===== src/rtl/ahb_pkg.sv =====
// ahb_pkg: shared AHB-Lite transfer/burst encodings and burst-length helper
package ahb_pkg;

    typedef enum logic [1:0] {
        IDLE   = 2'b00,
        BUSY   = 2'b01,
        NONSEQ = 2'b10,
        SEQ    = 2'b11
    } htrans_e;

    typedef enum logic [2:0] {
        SINGLE = 3'd0,
        INCR   = 3'd1,
        WRAP4  = 3'd2,
        INCR4  = 3'd3,
        WRAP8  = 3'd4,
        INCR8  = 3'd5,
        WRAP16 = 3'd6,
        INCR16 = 3'd7
    } hburst_e;

    // Remaining SEQ beats after the NONSEQ; undefined-length INCR counts as single
    function automatic logic [3:0] burst_len_m1(input logic [2:0] hburst);
        return (hburst == INCR16 || hburst == WRAP16) ? 4'd15 :
               (hburst == INCR8  || hburst == WRAP8)  ? 4'd7  :
               (hburst == INCR4  || hburst == WRAP4)  ? 4'd3  : 4'd0;
    endfunction

endpackage


===== src/rtl/ahb_master_arbiter_rr_priority_picker.sv =====
// rr_priority_picker: first requester after ptr in round-robin order, wrapping
module rr_priority_picker
    import ahb_pkg::*;
#(
    parameter int N      = 4,
    parameter int M_BITS = $clog2(N)
) (
    input  logic [N-1:0]      req,
    input  logic [M_BITS-1:0] ptr,
    output logic              found,
    output logic [M_BITS-1:0] idx
);

    logic [M_BITS-1:0] cand;

    always_comb begin
        found = 1'b0;
        idx   = '0;
        cand  = '0;
        for (int k = 1; k <= N; k++) begin
            cand = M_BITS'((int'(ptr) + k) % N);
            if (!found && req[cand]) begin
                found = 1'b1;
                idx   = cand;
            end
        end
    end

endmodule


===== src/rtl/ahb_master_arbiter.sv =====
// ahb_master_arbiter: round-robin AHB-Lite bus arbiter that never splits a
// fixed-length burst or a locked sequence; grant -> address owner -> data owner.
module ahb_master_arbiter
    import ahb_pkg::*;
#(
    parameter int NO_OF_MASTERS  = 4,
    parameter int M_BITS         = $clog2(NO_OF_MASTERS),
    parameter int DEFAULT_MASTER = 0
) (
    input  logic                     HCLK,
    input  logic                     HRESET,
    input  logic [NO_OF_MASTERS-1:0] HBUSREQ,
    input  logic [NO_OF_MASTERS-1:0] HLOCK,
    input  logic [1:0]               HTRANS,
    input  logic [2:0]               HBURST,
    input  logic                     HREADY,
    output logic [NO_OF_MASTERS-1:0] HGRANT,
    output logic [M_BITS-1:0]        HMASTER,
    output logic [M_BITS-1:0]        HMASTER_D,
    output logic                     HMASTLOCK
);

    localparam logic [NO_OF_MASTERS-1:0] DEF_GNT = NO_OF_MASTERS'(1) << DEFAULT_MASTER;
    localparam logic [M_BITS-1:0]        DEF_IDX = M_BITS'(DEFAULT_MASTER);

    logic [NO_OF_MASTERS-1:0] grant_q, grant_d;
    logic [M_BITS-1:0]        master_q, master_dp_q, rr_q, rr_d;
    logic [M_BITS-1:0]        gnt_idx, pick_idx, sel;
    logic                     mastlock_q, pick_found;
    logic                     idle_acc, last_seq, burst_start, lock_ok, arb_ok;
    logic [3:0]               beats_q, beats_d;
    htrans_e                  trans;

    assign trans = htrans_e'(HTRANS);

    rr_priority_picker #(.N(NO_OF_MASTERS), .M_BITS(M_BITS)) u_pick (
        .req   (HBUSREQ),
        .ptr   (rr_q),
        .found (pick_found),
        .idx   (pick_idx)
    );

    always_comb begin
        gnt_idx = '0;
        for (int i = 0; i < NO_OF_MASTERS; i++)
            if (grant_q[i]) gnt_idx = M_BITS'(i);
    end

    // A burst's own NONSEQ edge must not hand the bus away before its SEQ beats
    assign idle_acc    = HREADY && trans == IDLE;
    assign last_seq    = HREADY && trans == SEQ && beats_q == 4'd1;
    assign burst_start = HREADY && trans == NONSEQ && burst_len_m1(HBURST) != 4'd0;
    assign lock_ok     = !HLOCK[master_q] || idle_acc;
    assign arb_ok      = (beats_q == 4'd0 || last_seq || idle_acc) && !burst_start && lock_ok;
    assign sel         = pick_found ? pick_idx : DEF_IDX;

    always_comb begin
        beats_d = trans == NONSEQ ? burst_len_m1(HBURST) :
                  trans == IDLE   ? 4'd0 :
                  (trans == SEQ && beats_q != 4'd0) ? beats_q - 4'd1 : beats_q;
        grant_d = arb_ok ? NO_OF_MASTERS'(1) << sel : grant_q;
        rr_d    = (arb_ok && sel != master_q) ? sel : rr_q;
    end

    always_ff @(posedge HCLK) begin
        if (HRESET) begin
            grant_q     <= DEF_GNT;
            master_q    <= DEF_IDX;
            master_dp_q <= DEF_IDX;
            mastlock_q  <= 1'b0;
            beats_q     <= 4'd0;
            rr_q        <= '0;
        end else if (HREADY) begin
            grant_q     <= grant_d;
            rr_q        <= rr_d;
            beats_q     <= beats_d;
            master_q    <= gnt_idx;
            mastlock_q  <= HLOCK[gnt_idx];
            master_dp_q <= master_q;
        end
    end

    assign HGRANT    = grant_q;
    assign HMASTER   = master_q;
    assign HMASTER_D = master_dp_q;
    assign HMASTLOCK = mastlock_q;

endmodule

===== config.mk =====
export PLATFORM = ihp-sg13g2
export DESIGN_NAME = ahb_master_arbiter
export DESIGN_NICKNAME = d
export VERILOG_FILES = /design/src/rtl/ahb_pkg.sv /design/src/rtl/ahb_master_arbiter_rr_priority_picker.sv /design/src/rtl/ahb_master_arbiter.sv
export SDC_FILE = /design/constraint.sdc
export NUM_CORES = 1
export LEC_CHECK = 0
export BUFFER_PORTS_ARGS = -buffer_cell sg13g2_buf_2
export CORE_AREA = 20 20 83 86
export CTS_BUF_LIST = sg13g2_buf_8
export CTS_CLUSTER_SIZE = 4
export DETAILED_ROUTE_END_ITERATION = 10
export DIE_AREA = 0 0 103 106
export PLACE_DENSITY_LB_ADDON = 0.05
export REMOVE_ABC_BUFFERS = 1
export SETUP_SLACK_MARGIN = 0.4
export SLEW_MARGIN = 25
export SYNTH_ARGS = -nofsm -noshare
export SYNTH_HDL_FRONTEND = slang
export SYNTH_SLANG_ARGS = --single-unit

===== constraint.sdc =====
create_clock -name HCLK -period 1.8 [get_ports HCLK]
set_input_delay 0.27 -clock HCLK [delete_from_list [all_inputs] [get_ports HCLK]]
set_output_delay 0.27 -clock HCLK [all_outputs]
set_load 0.1 [all_outputs]

### Word level (Yosys, flattened, before mapping)

Index checks and enable logic that the tools add are counted.

| word-level totals | value |
|---|---|
| bits of input ports | 16 |
| word-level logic and storage cells | 89 |
| output and inout bits | 9 |
| flip-flop bits (word level) | 15 |

| cells by class | value |
|---|---|
| shifts and indexed selects | 1 |
| order comparisons | 6 |
| eq/ne operators | 10 |
| mux-type cells | 30 |
| reductions and logical operators | 31 |
| add/subtract/negate cells | 5 |

Operators by type and width:

| cell | count |
|---|---|
| 2-bit by 3-bit < comparator with 1-bit output, second input constant | 6 |
| 2-bit two-way mux | 8 |
| 4-bit two-way mux | 4 |
| 1-bit binary-select mux with 2-bit select | 6 |
| 3-bit equality test, second input constant | 4 |
| 1-bit logical AND | 12 |
| 1-bit two-way mux | 11 |
| 4-bit nonzero test | 2 |
| 3-bit by 2-bit equality test with 1-bit output, second input constant | 2 |
| 1-bit logical OR | 6 |
| 2-bit AND reduction | 3 |
| 1-bit zero test | 5 |
| 2-bit by 1-bit adder with 2-bit output, second input constant | 2 |
| 2-bit adder, second input constant | 2 |
| 2-bit equality test, second input constant | 2 |
| 4-bit by 1-bit equality test with 1-bit output, second input constant | 1 |
| 4-bit zero test | 1 |
| 1-bit by 2-bit left shift with 4-bit output, first input constant | 1 |
| 4-bit by 1-bit subtractor with 4-bit output, second input constant | 1 |
| 3-bit two-way mux | 1 |
| 3-bit nonzero test | 1 |
| 2-bit zero test | 1 |
| 2-bit != test | 1 |

### Depth between registers and ports, before layout

Gate-level depths: netlist (run 1).

| logic depth | value |
|---|---|
| word-level depth | 17 |
| depth in mapped cells | 7 |
| depth with buffers taken out | 6 |

### Hierarchy

A second synthesis (run 1) with hierarchy kept.

| unflattened totals | value |
|---|---|
| cells, all modules | 127 |
| area total of the unflattened synthesis | 1,863.3 um^2 |

Modules (own cells, without submodules):

| module | area each (um^2) | sequential area each (um^2) | cells an instance | instances |
|---|---|---|---|---|
| ahb_master_arbiter | 1,714.6 | 734.8 | 112 | 1 |
| rr_priority_picker | 148.7 | 0.0 | 15 | 1 |

### Least setup slack after synthesis (run 1)

OpenSTA, ideal clock, no wires.

| timing | value |
|---|---|
| kind | register to register |
| start | reg master_q[1] (netlist: HMASTER[1]) |
| end | reg grant_q[3] (netlist: HGRANT[3]) |
| path slack | 0.307 ns |
| clock period less this slack | 1.493 ns |
| setup time | 0.124 ns |
| buffers on the path | 1 |
| stages on the path, launching flop included | 7 |
| arrival | 1.368 ns |
| path through | dfrbpq_1 > mux4_1 > o21ai_1 > nand3_1 > buf_4 > or4_1 > a21oi_2 |

| between the ends | value |
|---|---|
| longest elaborated chain between the ends | 6 |

Ends and longest elaborated chain:

| item | RTL line | text |
|---|---|---|
| start, declared | ahb_master_arbiter.sv:27 | `logic [M_BITS-1:0] master_q, master_dp_q, rr_q, rr_d;` |
| start signal, assigned | ahb_master_arbiter.sv:77 | `master_q <= gnt_idx;` |
| 1-bit binary-select mux with 2-bit select | ahb_master_arbiter.sv:53 | `assign lock_ok = !HLOCK[master_q] \|\| idle_acc;` |
| 1-bit two-way mux (not written as such) | ahb_master_arbiter.sv:53 |  |
| 1-bit zero test | ahb_master_arbiter.sv:53 |  |
| 1-bit logical OR | ahb_master_arbiter.sv:53 |  |
| 1-bit logical AND | ahb_master_arbiter.sv:54 | `assign arb_ok = (beats_q == 4'd0 \|\| last_seq \|\| idle_acc) && !burst_start && lock_ok;` |
| 2-bit AND reduction (no source line) | - |  |
| end signal, assigned | ahb_master_arbiter.sv:74 | `grant_q <= grant_d;` |
| end, declared | ahb_master_arbiter.sv:26 | `logic [NO_OF_MASTERS-1:0] grant_q, grant_d;` |

Every way passes these cells. The select of a mux whose other input is x is not followed.
A chain may end at the register's enable or synchronous reset.

### Worst setup path in the final report (run 1)

Ends and elaborated chain as after synthesis.

==> results of run 1 <==
==> logic make-up (layout without fill, tap and decap cells) <==
group / Yosys count / after routing / share of synthesized area
compound gates: 31 / 31 / 0.174
xor+xnor: 2 / 2 / 0.0170
buf+inv: 9 / 39 / 0.0373
flops: 15 / 15 / 0.431
mux: 5 / 5 / 0.0660
other cells: 1 / 15 / 0.00426
simple gates: 52 / 52 / 0.271
==> area by class of cell <==
type / count / area share
Timing Repair Buffer: 28 / 0.118
Tie cell: 15 / 0.0508
Sequential cell: 15 / 0.343
Clock buffer: 5 / 0.0550
Inverter: 5 / 0.0127
Multi-Input combinational cell: 90 / 0.419
Clock inverter: 1 / 0.00254
==> cell usage after synthesis (all sizes together) <==
cell and count:
or2 2, or4 1, inv 5, or3 1, nor2b 6, nand2 12
nand3b 2, nor3 8, xor2 1, nand2b 5, and2 2, dfrbpq 15
nor4 1, buf 4, a21o 1, mux2 4, a21oi 18, nor2 10
nand3 1, tiehi 1, nand4 1, xnor2 1, mux4 1, o21ai 12
==> metal layers <==
metal / up-vias / wire [um] / GRT usage
Metal5: - / 0 / 0
Metal4: 0 / 49 / 0
Metal3: 6 / 1650 / 0.0833
Metal2: 400 / 1650 / 0.107
Metal1: 483 / - / -
==> worst max path at each step <==
| stage | to | depth (start not counted) | start | slack (ns) |
|---|---|---|---|---|
| floorplan | HGRANT[3]$_SDFFE_PP0P_ | 5 | HMASTER[1]$_SDFFE_PP0P_ | 0.22 |
| global placement | rr_q[0]$_SDFFE_PP0P_ | 6 | HLOCK[3] | 0.39 |
| detailed placement | rr_q[1]$_SDFFE_PP0P_ | 5 | HMASTER[1]$_SDFFE_PP0P_ | 0.34 |
| CTS | HGRANT[3]$_SDFFE_PP0P_ | 6 | HMASTER[1]$_SDFFE_PP0P_ | 0.52 |
| global route | HGRANT[3]$_SDFFE_PP0P_ | 6 | HMASTER[1]$_SDFFE_PP0P_ | 0.44 |
| finish | HGRANT[3]$_SDFFE_PP0P_ | 6 | HMASTER[1]$_SDFFE_PP0P_ | 0.52 |
==> state kept, by name, summed over array words and instances (netlist names) <==
name	flops
HGRANT	4
HMASTER	2
HMASTER_D	2
HMASTLOCK	1
beats_q	4
rr_q	2
==> critical path, delay by kind of cell, from the launching register on <==
kind / cells / cell delay, ns
flops: 1 / 0.26
mux: 1 / 0.28
compound gates: 2 / 0.18
simple gates: 2 / 0.32
buf+inv: 1 / 0.12
==> power by group <==
| group | internal [mW] | switching [mW] |
|---|---|---|
| combinational | 0.0590 | 0.0953 |
| clock | 0.206 | 0.102 |
| sequential | 0.474 | 0.0125 |
==> stage by stage <==
step | total power, mW | hold slack, ns | utilization | setup slack (ns)
6_report | 0.949 | 0.301 | 0.568 | 0.523
5_1_grt | 0.981 | 0.313 | 0.568 | 0.441
4_1_cts | 0.952 | 0.305 | 0.568 | 0.516
3_5_place_dp | 0.641 | 0.298 | 0.530 | 0.339
3_3_place_gp | 0.638 | 0.294 | 0.530 | 0.395
2_1_floorplan | 0.597 | 0.293 | - | 0.218
==> timing repair <==
item / in CTS / in global routing
setup endpoints to repair: 5 / 0
hold buffers: 0 / 0
setup buffers: 2 / 0
==> results_tabular.tex, run 1 <==
\begin{tabular}{lr}
\hline
Metric & Value \\
\hline
\multicolumn{2}{l}{\textbf{Run status}} \\
\quad Status & finished clean \\
\multicolumn{2}{l}{\textbf{Final layout}} \\
\quad Register area & 735 sq um \\
\quad Synthesis-to-layout area growth & 25.9\% \\
\quad Fraction of final layout cells sized beyond drive strength 1 & 0.214 \\
\quad Fin area & 2140 sq um \\
\quad Commonest cells after routing, fill and taps aside & buf\_2, a21oi\_1, dfrbpq\_1, tiehi \\
\quad Final instance count without filler cells & 159 \\
\quad Commonest non-fill, non-tap cell in the layout & buf\_2 \\
\quad Antenna cell count & 0 \\
\quad Filler cell count & 222 \\
\quad Area occupied by multi-input gates & 898 sq um \\
\quad Final-stage net count & 176 \\
\multicolumn{2}{l}{\textbf{Die}} \\
\quad Number of well taps & 0 \\
\quad Core box area & 3770 sq um \\
\quad Die Y & 106 um \\
\quad Starting utilization of the core area & 0.451 \\
\quad Die Outline Area & 10900 sq um \\
\quad Num rows & 16 \\
\quad X dimension of the die & 103 um \\
\quad I/O pin cnt & 25 \\
\multicolumn{2}{l}{\textbf{Synthesis}} \\
\quad Sequential area share after synthesis & 0.431 \\
\quad Number of distinct standard cells referenced by the synthesized netlist & 28 \\
\quad Syn. warnings & 1 \\
\quad Synth Register Bits & 15 \\
\quad Post-Synthesis Mean Instance Area & 14.8 sq um \\
\quad Cell taking the most area after synthesis & dfrbpq\_1 \\
\quad Ranking of synthesized cells by area & dfrbpq\_1, a21oi\_1, o21ai\_1 \\
\quad Mapped Cells & 115 \\
\quad Post-synth design cell area & 1700 sq um \\
\quad Yosys top cell area share & 0.431 \\
\multicolumn{2}{l}{\textbf{Timing}} \\
\quad Setup TNS after final layout & 0 ns \\
\quad Number of max-slew violations in the final report & 0 \\
\quad Final cycle utilization of the critical path & 0.709 \\
\quad Maximum clock frequency & 0.783 GHz \\
\quad Fin crit period & 1.28 ns \\
\quad Worst clock skew on the final layout & 0.00218 ns \\
\quad Pin slew with the least headroom to its limit & 0.218 ns \\
\quad Final setup violation count & 0 \\
\quad Slew HR & 0.913 \\
\quad Final hold violation count & 0 \\
\quad Max-fanout violation count & 0 \\
\quad Setup repair after global routing missed its margin & false \\
\multicolumn{2}{l}{\textbf{Drt}} \\
\quad Starting DRC count in detailed routing & 27 \\
\quad Average wire length per cell after detail routing & 21.0 um \\
\quad Via count of the routed design & 889 \\
\quad Overall routed net length & 3340 um \\
\quad Number of routed nets with antenna violations & 0 \\
\quad Via-per-instance ratio & 5.59 \\
\quad Number of DRC violations after detailed routing & 0 \\
\quad Pre-Repair DR Iteration Count & 4 \\
\multicolumn{2}{l}{\textbf{Clock network}} \\
\quad Clock root cell & buf\_8 \\
\quad Clock tree from TritonCTS & done \\
\quad H-tree depth reported by CTS & 2 \\
\quad Clock insertion delay at the later pin of the skew report & 0.14 ns \\
\quad Buffer levels on the longest clock path & 2 \\
\quad Number of buffers created by CTS & 5 \\
\quad TritonCTS Sinks & 15 \\
\quad Register clock-pin slew on the reported worst setup and hold paths & 0.03 ns \\
\quad Resized Gates After CTS & 0 \\
\multicolumn{2}{l}{\textbf{Worst hold path}} \\
\quad Worst Hold Depth & 2 \\
\quad Class of the most critical hold timing path & flip-flop to flip-flop \\
\quad Origin of the worst min-delay path & HMASTER\_D[0]\$\_SDFFE\_PP0P\_ \\
\quad Hold endpoint & HMASTER\_D[0]\$\_SDFFE\_PP0P\_ \\
\multicolumn{2}{l}{\textbf{Global routing}} \\
\quad Vias in the first global route & 980 \\
\quad Wire length of the first global-routing pass & 5590 um \\
\quad GRT Resource Usage Total & 0.0468 \\
\quad Sum of overflow across all layers after global routing & 0 \\
\quad Antenna violations before repair & 0 \\
\quad Pin count of the biggest net entering global routing & 9 \\
\multicolumn{2}{l}{\textbf{Worst setup path}} \\
\quad Max stage delay cell, worst path & mux4\_1 \\
\quad Largest stage delay on the critical path & 0.28 ns \\
\quad Largest fanout on the critical path & 8 \\
\quad Worst R2R Start & HMASTER[1]\$\_SDFFE\_PP0P\_ \\
\quad Required time of the critical path & 1.81 ns \\
\quad Data arrival time of the critical path & 1.29 ns \\
\quad Worst setup path category & flip-flop to flip-flop \\
\quad End of the worst register-to-register path & HGRANT[3]\$\_SDFFE\_PP0P\_ \\
\quad Worst setup SP type & flip-flop \\
\quad Chain of cells forming the critical path & mux4\_1 -> o21ai\_1 -> nand3\_1 -> buf\_4 -> or4\_1 -> a21oi\_2 \\
\quad Worst setup EP type & flip-flop \\
\quad Setup slack, reg-to-reg & 0.52 ns \\
\quad Reg2Reg Depth & 6 \\
\multicolumn{2}{l}{\textbf{Place}} \\
\quad Placed cell areas & 2000 sq um \\
\quad Sum of net half-perimeters after detailed placement & 2660 um \\
\quad Number of I/O port buffers & 23 \\
\quad Placer's final routability congestion estimate & 0.537 \\
\quad Instance count after placement with tap cells included & 151 \\
\multicolumn{2}{l}{\textbf{Power}} \\
\quad Pleak & 110 nW \\
\quad Worst supply voltage drop on vdd & 2700 uV \\
\quad Total power density per cell area & 442 nW/um\^{}2 \\
\multicolumn{2}{l}{\textbf{Run}} \\
\quad Max-cap violations & 0 \\
\hline
\end{tabular}
(Power assumes the default switching activity.)
==> run 2, diff against run 1 <==
==> constraint.sdc (replaced) <==
create_clock -name HCLK -period 1.3 [get_ports HCLK]
set_input_delay 0.195 -clock HCLK [delete_from_list [all_inputs] [get_ports HCLK]]
set_output_delay 0.195 -clock HCLK [all_outputs]
set_load 0.1 [all_outputs]
==> run 2 against run 1 <==
Register-to-register slack worse by 0.35 ns. Clock power is 37% higher. Combinational power is 49% higher. Clock skew hardly changed. Core utilization is 2.6 points higher. Cell count is 3.1% higher. Largest power group unchanged.
==> results_tabular.tex, run 2 (same netlist as run 1, synthesis figures left out) <==
\begin{tabular}{lr}
\hline
Metric & Value \\
\hline
\multicolumn{2}{l}{\textbf{Worst setup path}} \\
\quad Worst setup SP type & flip-flop \\
\quad Largest delay share family, worst path & simple AND/OR/NAND/NOR gates \\
\quad Largest stage delay on the critical path & 0.24 ns (-0.04 ns) \\
\quad Reg2Reg Depth & 6 (unchanged) \\
\quad Required time of the critical path & 1.31 ns (-0.50 ns) \\
\quad Worst setup path category & flip-flop to flip-flop \\
\quad End of the worst register-to-register path & HGRANT[3]\$\_SDFFE\_PP0P\_ \\
\quad Worst setup EP type & flip-flop \\
\quad Largest fanout on the critical path & 6 (-2) \\
\quad WP buf/inv & 1 (unchanged) \\
\quad Data arrival time of the critical path & 1.14 ns (-0.15 ns) \\
\quad Chain of cells forming the critical path & mux4\_1 -> o21ai\_1 -> nand3\_1 -> buf\_4 -> or4\_1 -> a21oi\_2 \\
\quad Setup slack, reg-to-reg & 0.18 ns (-0.35 ns) \\
\quad Worst R2R Start & HMASTER[1]\$\_SDFFE\_PP0P\_ \\
\quad Max stage delay cell, worst path & mux4\_1 \\
\multicolumn{2}{l}{\textbf{Die}} \\
\quad I/O pin cnt & 25 (unchanged) \\
\quad Number of well taps & 0 (unchanged) \\
\quad Die Y & 106 um (unchanged) \\
\quad Num rows & 16 (unchanged) \\
\quad Die Outline Area & 10900 sq um (unchanged) \\
\quad Core box area & 3770 sq um (unchanged) \\
\quad X dimension of the die & 103 um (unchanged) \\
\quad Starting utilization of the core area & 0.451 (unchanged) \\
\multicolumn{2}{l}{\textbf{Final layout}} \\
\quad Commonest cells after routing, fill and taps aside & buf\_2, tiehi, a21oi\_1 \\
\quad Final-stage net count & 181 (+2.8\%) \\
\quad Antenna cell count & 0 (unchanged) \\
\quad Commonest non-fill, non-tap cell in the layout & buf\_2 \\
\quad Synthesis-to-layout area growth & 31.6\% \\
\quad Fin area & 2240 sq um (+4.6\%) \\
\quad Utilization of the core after routing & 0.594 (+0.0260) \\
\quad Fraction of final layout cells sized beyond drive strength 1 & 0.256 (+0.0423) \\
\multicolumn{2}{l}{\textbf{Timing}} \\
\quad Worst clock skew on the final layout & 0.00176 ns (-0.000427 ns) \\
\quad Final hold violation count & 0 (unchanged) \\
\quad Number of max-slew violations in the final report & 0 (unchanged) \\
\quad Final setup violation count & 0 (unchanged) \\
\quad Max-fanout violation count & 0 (unchanged) \\
\quad Setup TNS after final layout & 0 ns (unchanged) \\
\quad Slew HR & 0.914 (about the same) \\
\quad Fin crit period & 1.12 ns (-0.153 ns) \\
\quad Pin slew with the least headroom to its limit & 0.216 ns (-0.00201 ns) \\
\quad Maximum clock frequency & 0.890 GHz (+14\%) \\
\quad Final cycle utilization of the critical path & 0.865 (+0.155) \\
\quad Setup repair after global routing missed its margin & true \\
\multicolumn{2}{l}{\textbf{Place}} \\
\quad Number of I/O port buffers & 23 (unchanged) \\
\quad Sum of net half-perimeters after detailed placement & 2560 um (-3.7\%) \\
\quad Placed cell areas & 2030 sq um (+1.5\%) \\
\quad Placer's final routability congestion estimate & 0.536 (-0.30\%) \\
\multicolumn{2}{l}{\textbf{Drt}} \\
\quad Number of routed nets with antenna violations & 0 (unchanged) \\
\quad Routed Metal2 length & 1910 um (+16\%) \\
\quad Metal4 routed wirelength & 26 um (-47\%) \\
\quad Routed wl Metal3 & 1550 um (-6.0\%) \\
\quad Average wire length per cell after detail routing & 21.2 um (+0.89\%) \\
\quad Via-per-instance ratio & 5.39 (-3.6\%) \\
\quad Overall routed net length & 3480 um (+4.1\%) \\
\quad Via count of the routed design & 884 (-0.56\%) \\
\quad Starting DRC count in detailed routing & 34 (+26\%) \\
\quad Pre-Repair DR Iteration Count & 4 (unchanged) \\
\quad Number of DRC violations after detailed routing & 0 (unchanged) \\
\multicolumn{2}{l}{\textbf{Clock network}} \\
\quad Hold buffers post-CTS & 0 (unchanged) \\
\quad Clock root cell & buf\_8 \\
\quad H-tree depth reported by CTS & 2 (unchanged) \\
\quad Clock tree from TritonCTS & done \\
\quad Buffer levels on the longest clock path & 2 (unchanged) \\
\quad Register clock-pin slew on the reported worst setup and hold paths & 0.02 ns (about the same) \\
\quad Number of buffers created by CTS & 5 (unchanged) \\
\quad TritonCTS Sinks & 15 (unchanged) \\
\quad Clock insertion delay at the later pin of the skew report & 0.14 ns (about the same) \\
\multicolumn{2}{l}{\textbf{Global routing}} \\
\quad Sum of overflow across all layers after global routing & 0 (unchanged) \\
\quad Antenna violations before repair & 0 (unchanged) \\
\quad Wire length of the first global-routing pass & 5490 um (-1.8\%) \\
\quad Pin count of the biggest net entering global routing & 9 (unchanged) \\
\quad GRT Resource Usage Total & 0.0463 (-0.000482) \\
\quad Vias in the first global route & 925 (-5.6\%) \\
\multicolumn{2}{l}{\textbf{Worst hold path}} \\
\quad Hold endpoint & beats\_q[3]\$\_SDFFE\_PP0P\_ \\
\quad Worst Hold Depth & 3 (+1) \\
\quad Class of the most critical hold timing path & input port to flip-flop \\
\quad Origin of the worst min-delay path & HBURST[1] \\
\multicolumn{2}{l}{\textbf{Run}} \\
\quad Max-cap violations & 0 (unchanged) \\
\multicolumn{2}{l}{\textbf{Power}} \\
\quad Pleak & 106 nW (-3.5\%) \\
\quad Final Total Pwr & 1.33 mW (+40\%) \\
\quad Total power density per cell area & 592 nW/um\^{}2 (+34\%) \\
\quad Worst supply voltage drop on vdd & 4390 uV (+63\%) \\
\multicolumn{2}{l}{\textbf{Run status}} \\
\quad Status & finished clean \\
\hline
\end{tabular}
run 2: cell count changes in the layout (fill, tap and decap cells not counted), sizes merged:
cell / previous run / this run
buf: 33 / 38
run 2: layer usage:
metal | part of all wire | track usage | vias up
Metal1 | - | - | 491
Metal2 | 0.55 | 0.114 | 386
Metal3 | 0.44 | 0.0767 | 7
Metal4 | 0.0075 | 0 | 0
Metal5 | 0 | 0 | -
run 2: power by group:
part,internal (mW),switching [mW]
clock network,0.285,0.138
logic,0.0926,0.136
registers,0.659,0.0161
total,1.04,0.290
run 2: cell type report:
type / count / area, sq um
clock buffers: 5 / 118
clock inverters: 1 / 5.44
fillers: 219 / 1530
inverters: 5 / 29.0
multi-input cells: 90 / 922
flip-flops and latches: 15 / 740
tie cells: 15 / 109
repair buffers: 33 / 319
run 2: worst register-to-register path, stage by stage (launching register included):
cell and delay [ns]:
dfrbpq_2 0.20, mux4_1 0.24, o21ai_1 0.09, nand3_1 0.09
buf_4 0.11, or4_1 0.21, a21oi_2 0.06
run 2: worst max-delay path by stage:
stage / start / endpoint / cells past startpoint / slack, ns
2_1_floorplan: HMASTER[1]$_SDFFE_PP0P_ / HGRANT[3]$_SDFFE_PP0P_ / 5 / -0.28
3_3_place_gp: HLOCK[3] / HGRANT[3]$_SDFFE_PP0P_ / 7 / 0.12
3_5_place_dp: HLOCK[3] / HGRANT[3]$_SDFFE_PP0P_ / 7 / 0.11
4_1_cts: HMASTER[1]$_SDFFE_PP0P_ / HGRANT[3]$_SDFFE_PP0P_ / 6 / 0.19
5_1_grt: HMASTER[1]$_SDFFE_PP0P_ / HGRANT[3]$_SDFFE_PP0P_ / 6 / 0.1
6_report: HMASTER[1]$_SDFFE_PP0P_ / HGRANT[3]$_SDFFE_PP0P_ / 6 / 0.18
run 2: through the flow:
| stage | std cells | hold slack (ns) | worst slack [ns] |
|---|---|---|---|
| after CTS | 162 | 0.251 | 0.194 |
| after floorplan | 125 | 0.245 | -0.282 |
| after detailed placement | 155 | 0.295 | 0.113 |
| after global placement | 155 | 0.296 | 0.116 |
| final | 164 | 0.254 | 0.176 |
| after global routing | 164 | 0.253 | 0.0972 |
run 2: timing repair:
item | 4_1_cts | 5_1_grt
gates cloned | 0 | 0
gates resized for setup | 4 | 9
pin swaps | 6 | 4
setup buffers | 1 | 2
setup endpoints to repair | 9 | 12
==> run 3, diff against run 2 <==
--- a/config.mk
+++ b/config.mk
@@ -6,15 +6,16 @@
 export NUM_CORES = 1
 export LEC_CHECK = 0
 export BUFFER_PORTS_ARGS = -buffer_cell sg13g2_buf_2
-export CORE_AREA = 20 20 83 86
+export CORE_MARGIN = 20
+export CORE_UTILIZATION = 45
 export CTS_BUF_LIST = sg13g2_buf_8
 export CTS_CLUSTER_SIZE = 4
 export DETAILED_ROUTE_END_ITERATION = 10
-export DIE_AREA = 0 0 103 106
 export PLACE_DENSITY_LB_ADDON = 0.05
 export REMOVE_ABC_BUFFERS = 1
 export SETUP_SLACK_MARGIN = 0.4
 export SLEW_MARGIN = 25
 export SYNTH_ARGS = -nofsm -noshare
 export SYNTH_HDL_FRONTEND = slang
+export SYNTH_HIERARCHICAL = 1
 export SYNTH_SLANG_ARGS = --single-unit
==> constraint.sdc (replaced) <==
create_clock -name HCLK -period 1.1 [get_ports HCLK]
set_input_delay 0.165 -clock HCLK [delete_from_list [all_inputs] [get_ports HCLK]]
set_output_delay 0.165 -clock HCLK [all_outputs]
set_load 0.1 [all_outputs]
==> run 3 against run 2 <==
The flow now finishes with violations (setup timing). Area after synthesis grew 9.4%. Non-clock buffer count grew 38. Global-route usage is 1.7 points higher. Fmax fell by 19%. Critical path depth increased by 2.
==> results_tabular.tex, run 3 <==
\begin{tabular}{lr}
\hline
Metric & Value \\
\hline
\multicolumn{2}{l}{\textbf{Synthesis}} \\
\quad Yosys top cell area share & 0.394 (-0.0369) \\
\quad Most frequently used cell type in the post-synthesis netlist & o21ai\_1 \\
\quad Number of distinct standard cells referenced by the synthesized netlist & 31 (+11\%) \\
\quad Most numerous cell types in the synthesized netlist & o21ai\_1, dfrbpq\_1, a21oi\_1 \\
\quad Mapped Cells & 127 (+10\%) \\
\quad Post-Synthesis Mean Instance Area & 14.7 sq um (-0.96\%) \\
\quad Dominant synthesized flop cell & dfrbpq\_1 \\
\quad Sequential area share after synthesis & 0.394 (-0.0369) \\
\quad Post-synth design cell area & 1860 sq um (+9.4\%) \\
\quad Cell taking the most area after synthesis & dfrbpq\_1 \\
\quad Syn. warnings & 4 (+3) \\
\quad Synth Register Bits & 15 (unchanged) \\
\quad Ranking of synthesized cells by area & dfrbpq\_1, o21ai\_1, a21oi\_1 \\
\multicolumn{2}{l}{\textbf{Global routing}} \\
\quad Wire length of the first global-routing pass & 7480 um (+36\%) \\
\quad Antenna violations before repair & 0 (unchanged) \\
\quad GRT Resource Usage Total & 0.0637 (+0.0174) \\
\quad Pin count of the biggest net entering global routing & 9 (unchanged) \\
\quad Sum of overflow across all layers after global routing & 0 (unchanged) \\
\quad Vias in the first global route & 1212 (+31\%) \\
\multicolumn{2}{l}{\textbf{Drt}} \\
\quad Routed Metal2 length & 2770 um (+45\%) \\
\quad Number of routed nets with antenna violations & 0 (unchanged) \\
\quad Via count of the routed design & 1221 (+38\%) \\
\quad Number of DRC violations after detailed routing & 0 (unchanged) \\
\quad Metal4 routed wirelength & 293 um (+1000\%) \\
\quad Routed wl Metal3 & 1630 um (+5.7\%) \\
\quad Starting DRC count in detailed routing & 103 (+200\%) \\
\quad Pre-Repair DR Iteration Count & 4 (unchanged) \\
\quad Via-per-instance ratio & 5.68 (+5.4\%) \\
\quad Average wire length per cell after detail routing & 21.9 um (+3.1\%) \\
\quad Overall routed net length & 4700 um (+35\%) \\
\multicolumn{2}{l}{\textbf{Run status}} \\
\quad Status & complete, but fails checks \\
\quad Failing checks & setup timing \\
\multicolumn{2}{l}{\textbf{Timing}} \\
\quad Maximum clock frequency & 0.719 GHz (-19\%) \\
\quad Setup repair after global routing missed its margin & true \\
\quad Worst clock skew on the final layout & 0.00242 ns (+0.000666 ns) \\
\quad Number of max-slew violations in the final report & 0 (unchanged) \\
\quad Final hold violation count & 0 (unchanged) \\
\quad Final cycle utilization of the critical path & 1.27 (+0.401) \\
\quad Fin crit period & 1.39 ns (+0.268 ns) \\
\quad Final setup violation count & 6 (+6) \\
\quad Pin slew with the least headroom to its limit & 0.264 ns (+0.0471 ns) \\
\quad Setup TNS after final layout & -1.24 ns (-1.24 ns) \\
\quad Post-route worst setup slack & -0.292 ns (-0.468 ns) \\
\quad Slew HR & 0.895 (-0.0188) \\
\quad Max-fanout violation count & 0 (unchanged) \\
\multicolumn{2}{l}{\textbf{Worst setup path}} \\
\quad Worst R2R Start & rr\_q[1]\$\_SDFFE\_PP0P\_ \\
\quad Data arrival time of the critical path & 1.41 ns (+0.27 ns) \\
\quad Reg2Reg Depth & 8 (+2) \\
\quad Worst setup path category & flip-flop to flip-flop \\
\quad Worst setup SP type & flip-flop \\
\quad Largest fanout on the critical path & 5 (-1) \\
\quad Setup slack, reg-to-reg & -0.29 ns (-0.47 ns) \\
\quad Worst setup EP type & flip-flop \\
\quad Largest stage delay on the critical path & 0.24 ns (about the same) \\
\quad Largest delay share family, worst path & compound AO/OA/AOI/OAI gates \\
\quad Required time of the critical path & 1.12 ns (-0.19 ns) \\
\quad Chain of cells forming the critical path & mux2\_1 -> a22oi\_1 -> o21ai\_1 -> buf\_1 -> nand3\_1 -> o21ai\_1 -> a221oi\_1 -> mux2\_1 \\
\quad End of the worst register-to-register path & rr\_q[1]\$\_SDFFE\_PP0P\_ \\
\quad Max stage delay cell, worst path & a221oi\_1 \\
\quad WP buf/inv & 1 (unchanged) \\
\multicolumn{2}{l}{\textbf{Final layout}} \\
\quad Synthesis-to-layout area growth & 50.8\% \\
\quad Final-stage net count & 232 (+28\%) \\
\quad Antenna cell count & 0 (unchanged) \\
\quad Final instance count without filler cells & 215 (+31\%) \\
\quad Commonest cells after routing, fill and taps aside & buf\_1, buf\_2, o21ai\_1, tiehi, a21oi\_1 \\
\quad Fin area & 2810 sq um (+25\%) \\
\quad Fraction of final layout cells sized beyond drive strength 1 & 0.256 (-0.000284) \\
\quad Commonest non-fill, non-tap cell in the layout & buf\_1 \\
\multicolumn{2}{l}{\textbf{Clock network}} \\
\quad Hold buffers post-CTS & 0 (unchanged) \\
\quad Clock root cell & buf\_8 \\
\quad Clock insertion delay at the later pin of the skew report & 0.14 ns (about the same) \\
\quad Clock tree from TritonCTS & done \\
\quad TritonCTS Sinks & 15 (unchanged) \\
\quad Buffer levels on the longest clock path & 2 (unchanged) \\
\quad H-tree depth reported by CTS & 2 (unchanged) \\
\quad Register clock-pin slew on the reported worst setup and hold paths & 0.03 ns (about the same) \\
\quad Number of buffers created by CTS & 5 (unchanged) \\
\multicolumn{2}{l}{\textbf{Die}} \\
\quad Number of well taps & 0 (unchanged) \\
\quad Num rows & 16 (unchanged) \\
\quad Die Outline Area & 10900 sq um (-0.27\%) \\
\quad Die Y & 104 um (-1.6\%) \\
\quad Core box area & 3860 sq um (+2.3\%) \\
\quad I/O pin cnt & 25 (unchanged) \\
\quad Starting utilization of the core area & 0.483 (+0.0312) \\
\quad X dimension of the die & 104 um (+1.3\%) \\
\multicolumn{2}{l}{\textbf{Place}} \\
\quad Pre-CTS setup slack & -0.317 ns (-0.430 ns) \\
\quad Instance count after placement with tap cells included & 199 (+28\%) \\
\quad Number of I/O port buffers & 23 (unchanged) \\
\quad Placer's final routability congestion estimate & 0.499 (-6.8\%) \\
\quad Sum of net half-perimeters after detailed placement & 3500 um (+36\%) \\
\quad Placed cell areas & 2390 sq um (+18\%) \\
\multicolumn{2}{l}{\textbf{Power}} \\
\quad Total power density per cell area & 602 nW/um\^{}2 (+1.8\%) \\
\quad Final Total Pwr & 1.69 mW (+28\%) \\
\quad Pleak & 86.0 nW (-19\%) \\
\quad Worst supply voltage drop on vdd & 6180 uV (+41\%) \\
\multicolumn{2}{l}{\textbf{Run}} \\
\quad Max-cap violations & 0 (unchanged) \\
\multicolumn{2}{l}{\textbf{Worst hold path}} \\
\quad Class of the most critical hold timing path & input port to flip-flop \\
\quad Hold endpoint & beats\_q[0]\$\_SDFFE\_PP0P\_ \\
\quad Worst Hold Depth & 2 (-1) \\
\quad Origin of the worst min-delay path & HRESET \\
\hline
\end{tabular}
[run 3: cell count changes after synthesis, moves of 2 or more]
cell,before,now
o21ai_1,12,18
a21oi_2,2,0
nand3_1,1,5
a21oi_1,16,14
a221oi_1,0,3
nand2b_1,5,2
nor2b_1,6,10
buf_1,3,1
inv_1,5,7
a22oi_1,0,2
[run 3: worst max path at each step]
stage / endpoint / slack, ns / from / cells after the start
after floorplan: rr_q[1]$_SDFFE_PP0P_ / -0.55 / HMASTER[1]$_SDFFE_PP0P_ / 5
after global placement: rr_q[1]$_SDFFE_PP0P_ / -0.23 / HBUSREQ[1] / 10
after detailed placement: rr_q[1]$_SDFFE_PP0P_ / -0.32 / HBUSREQ[1] / 10
after CTS: rr_q[0]$_SDFFE_PP0P_ / -0.19 / rr_q[0]$_SDFFE_PP0P_ / 8
after global routing: rr_q[1]$_SDFFE_PP0P_ / -0.36 / rr_q[0]$_SDFFE_PP0P_ / 9
final: rr_q[1]$_SDFFE_PP0P_ / -0.29 / rr_q[1]$_SDFFE_PP0P_ / 8
[run 3: cell type report]
class                   instances  area (sq um)
clock buffers                   5           118
clock inverters                 1          5.44
fillers                       191          1050
inverters                       9          63.5
multi-input cells              99          1030
flip-flops and latches         15           746
tie cells                      15           109
repair buffers                 71           740
[run 3: cell families (layout without fill, tap and decap cells)]
logic type	count (synthesis)	in the layout	share of synthesized area
AOI/OAI and AO/OA	37	37	0.191
xor gates and xnor gates	1	1	0.00779
buffers and inverters	12	86	0.0672
DFF	15	15	0.394
muxes	5	5	0.0594
other	1	15	0.00389
and+or+nand+nor	56	56	0.277
[run 3: where the power goes]
part | switching (mW) | internal (mW)
logic | 0.218 | 0.174
registers | 0.0186 | 0.782
clock network | 0.163 | 0.336
total | 0.400 | 1.29
[run 3: through the flow]
stage / hold slack [ns] / util
finish: 0.186 / 0.728
global route: 0.201 / 0.728
CTS: 0.182 / 0.715
detailed placement: 0.291 / 0.619
global placement: 0.286 / 0.619
floorplan: 0.218 / -
[run 3: timing repair]
item / 4_1_cts / 5_1_grt
setup endpoints to repair: 20 / 14
pin swaps: 9 / 5
setup buffers: 7 / 3
resized for setup: 32 / 9
[run 3: worst register-to-register path: stages, from the launching register on]
cell and delay [ns]:
dfrbpq_2 0.21, mux2_1 0.17, a22oi_1 0.10, o21ai_1 0.12, buf_1 0.10, nand3_1 0.05, o21ai_1 0.07, a221oi_1 0.24
mux2_1 0.21
[run 3: metal layers]
| metal | GRT usage | vias up | part of all wire |
|---|---|---|---|
| Metal1 | - | 632 | - |
| Metal2 | 0.177 | 535 | 0.59 |
| Metal3 | 0.0824 | 54 | 0.35 |
| Metal4 | 0.00996 | 0 | 0.062 |
| Metal5 | 0 | - | 0 |
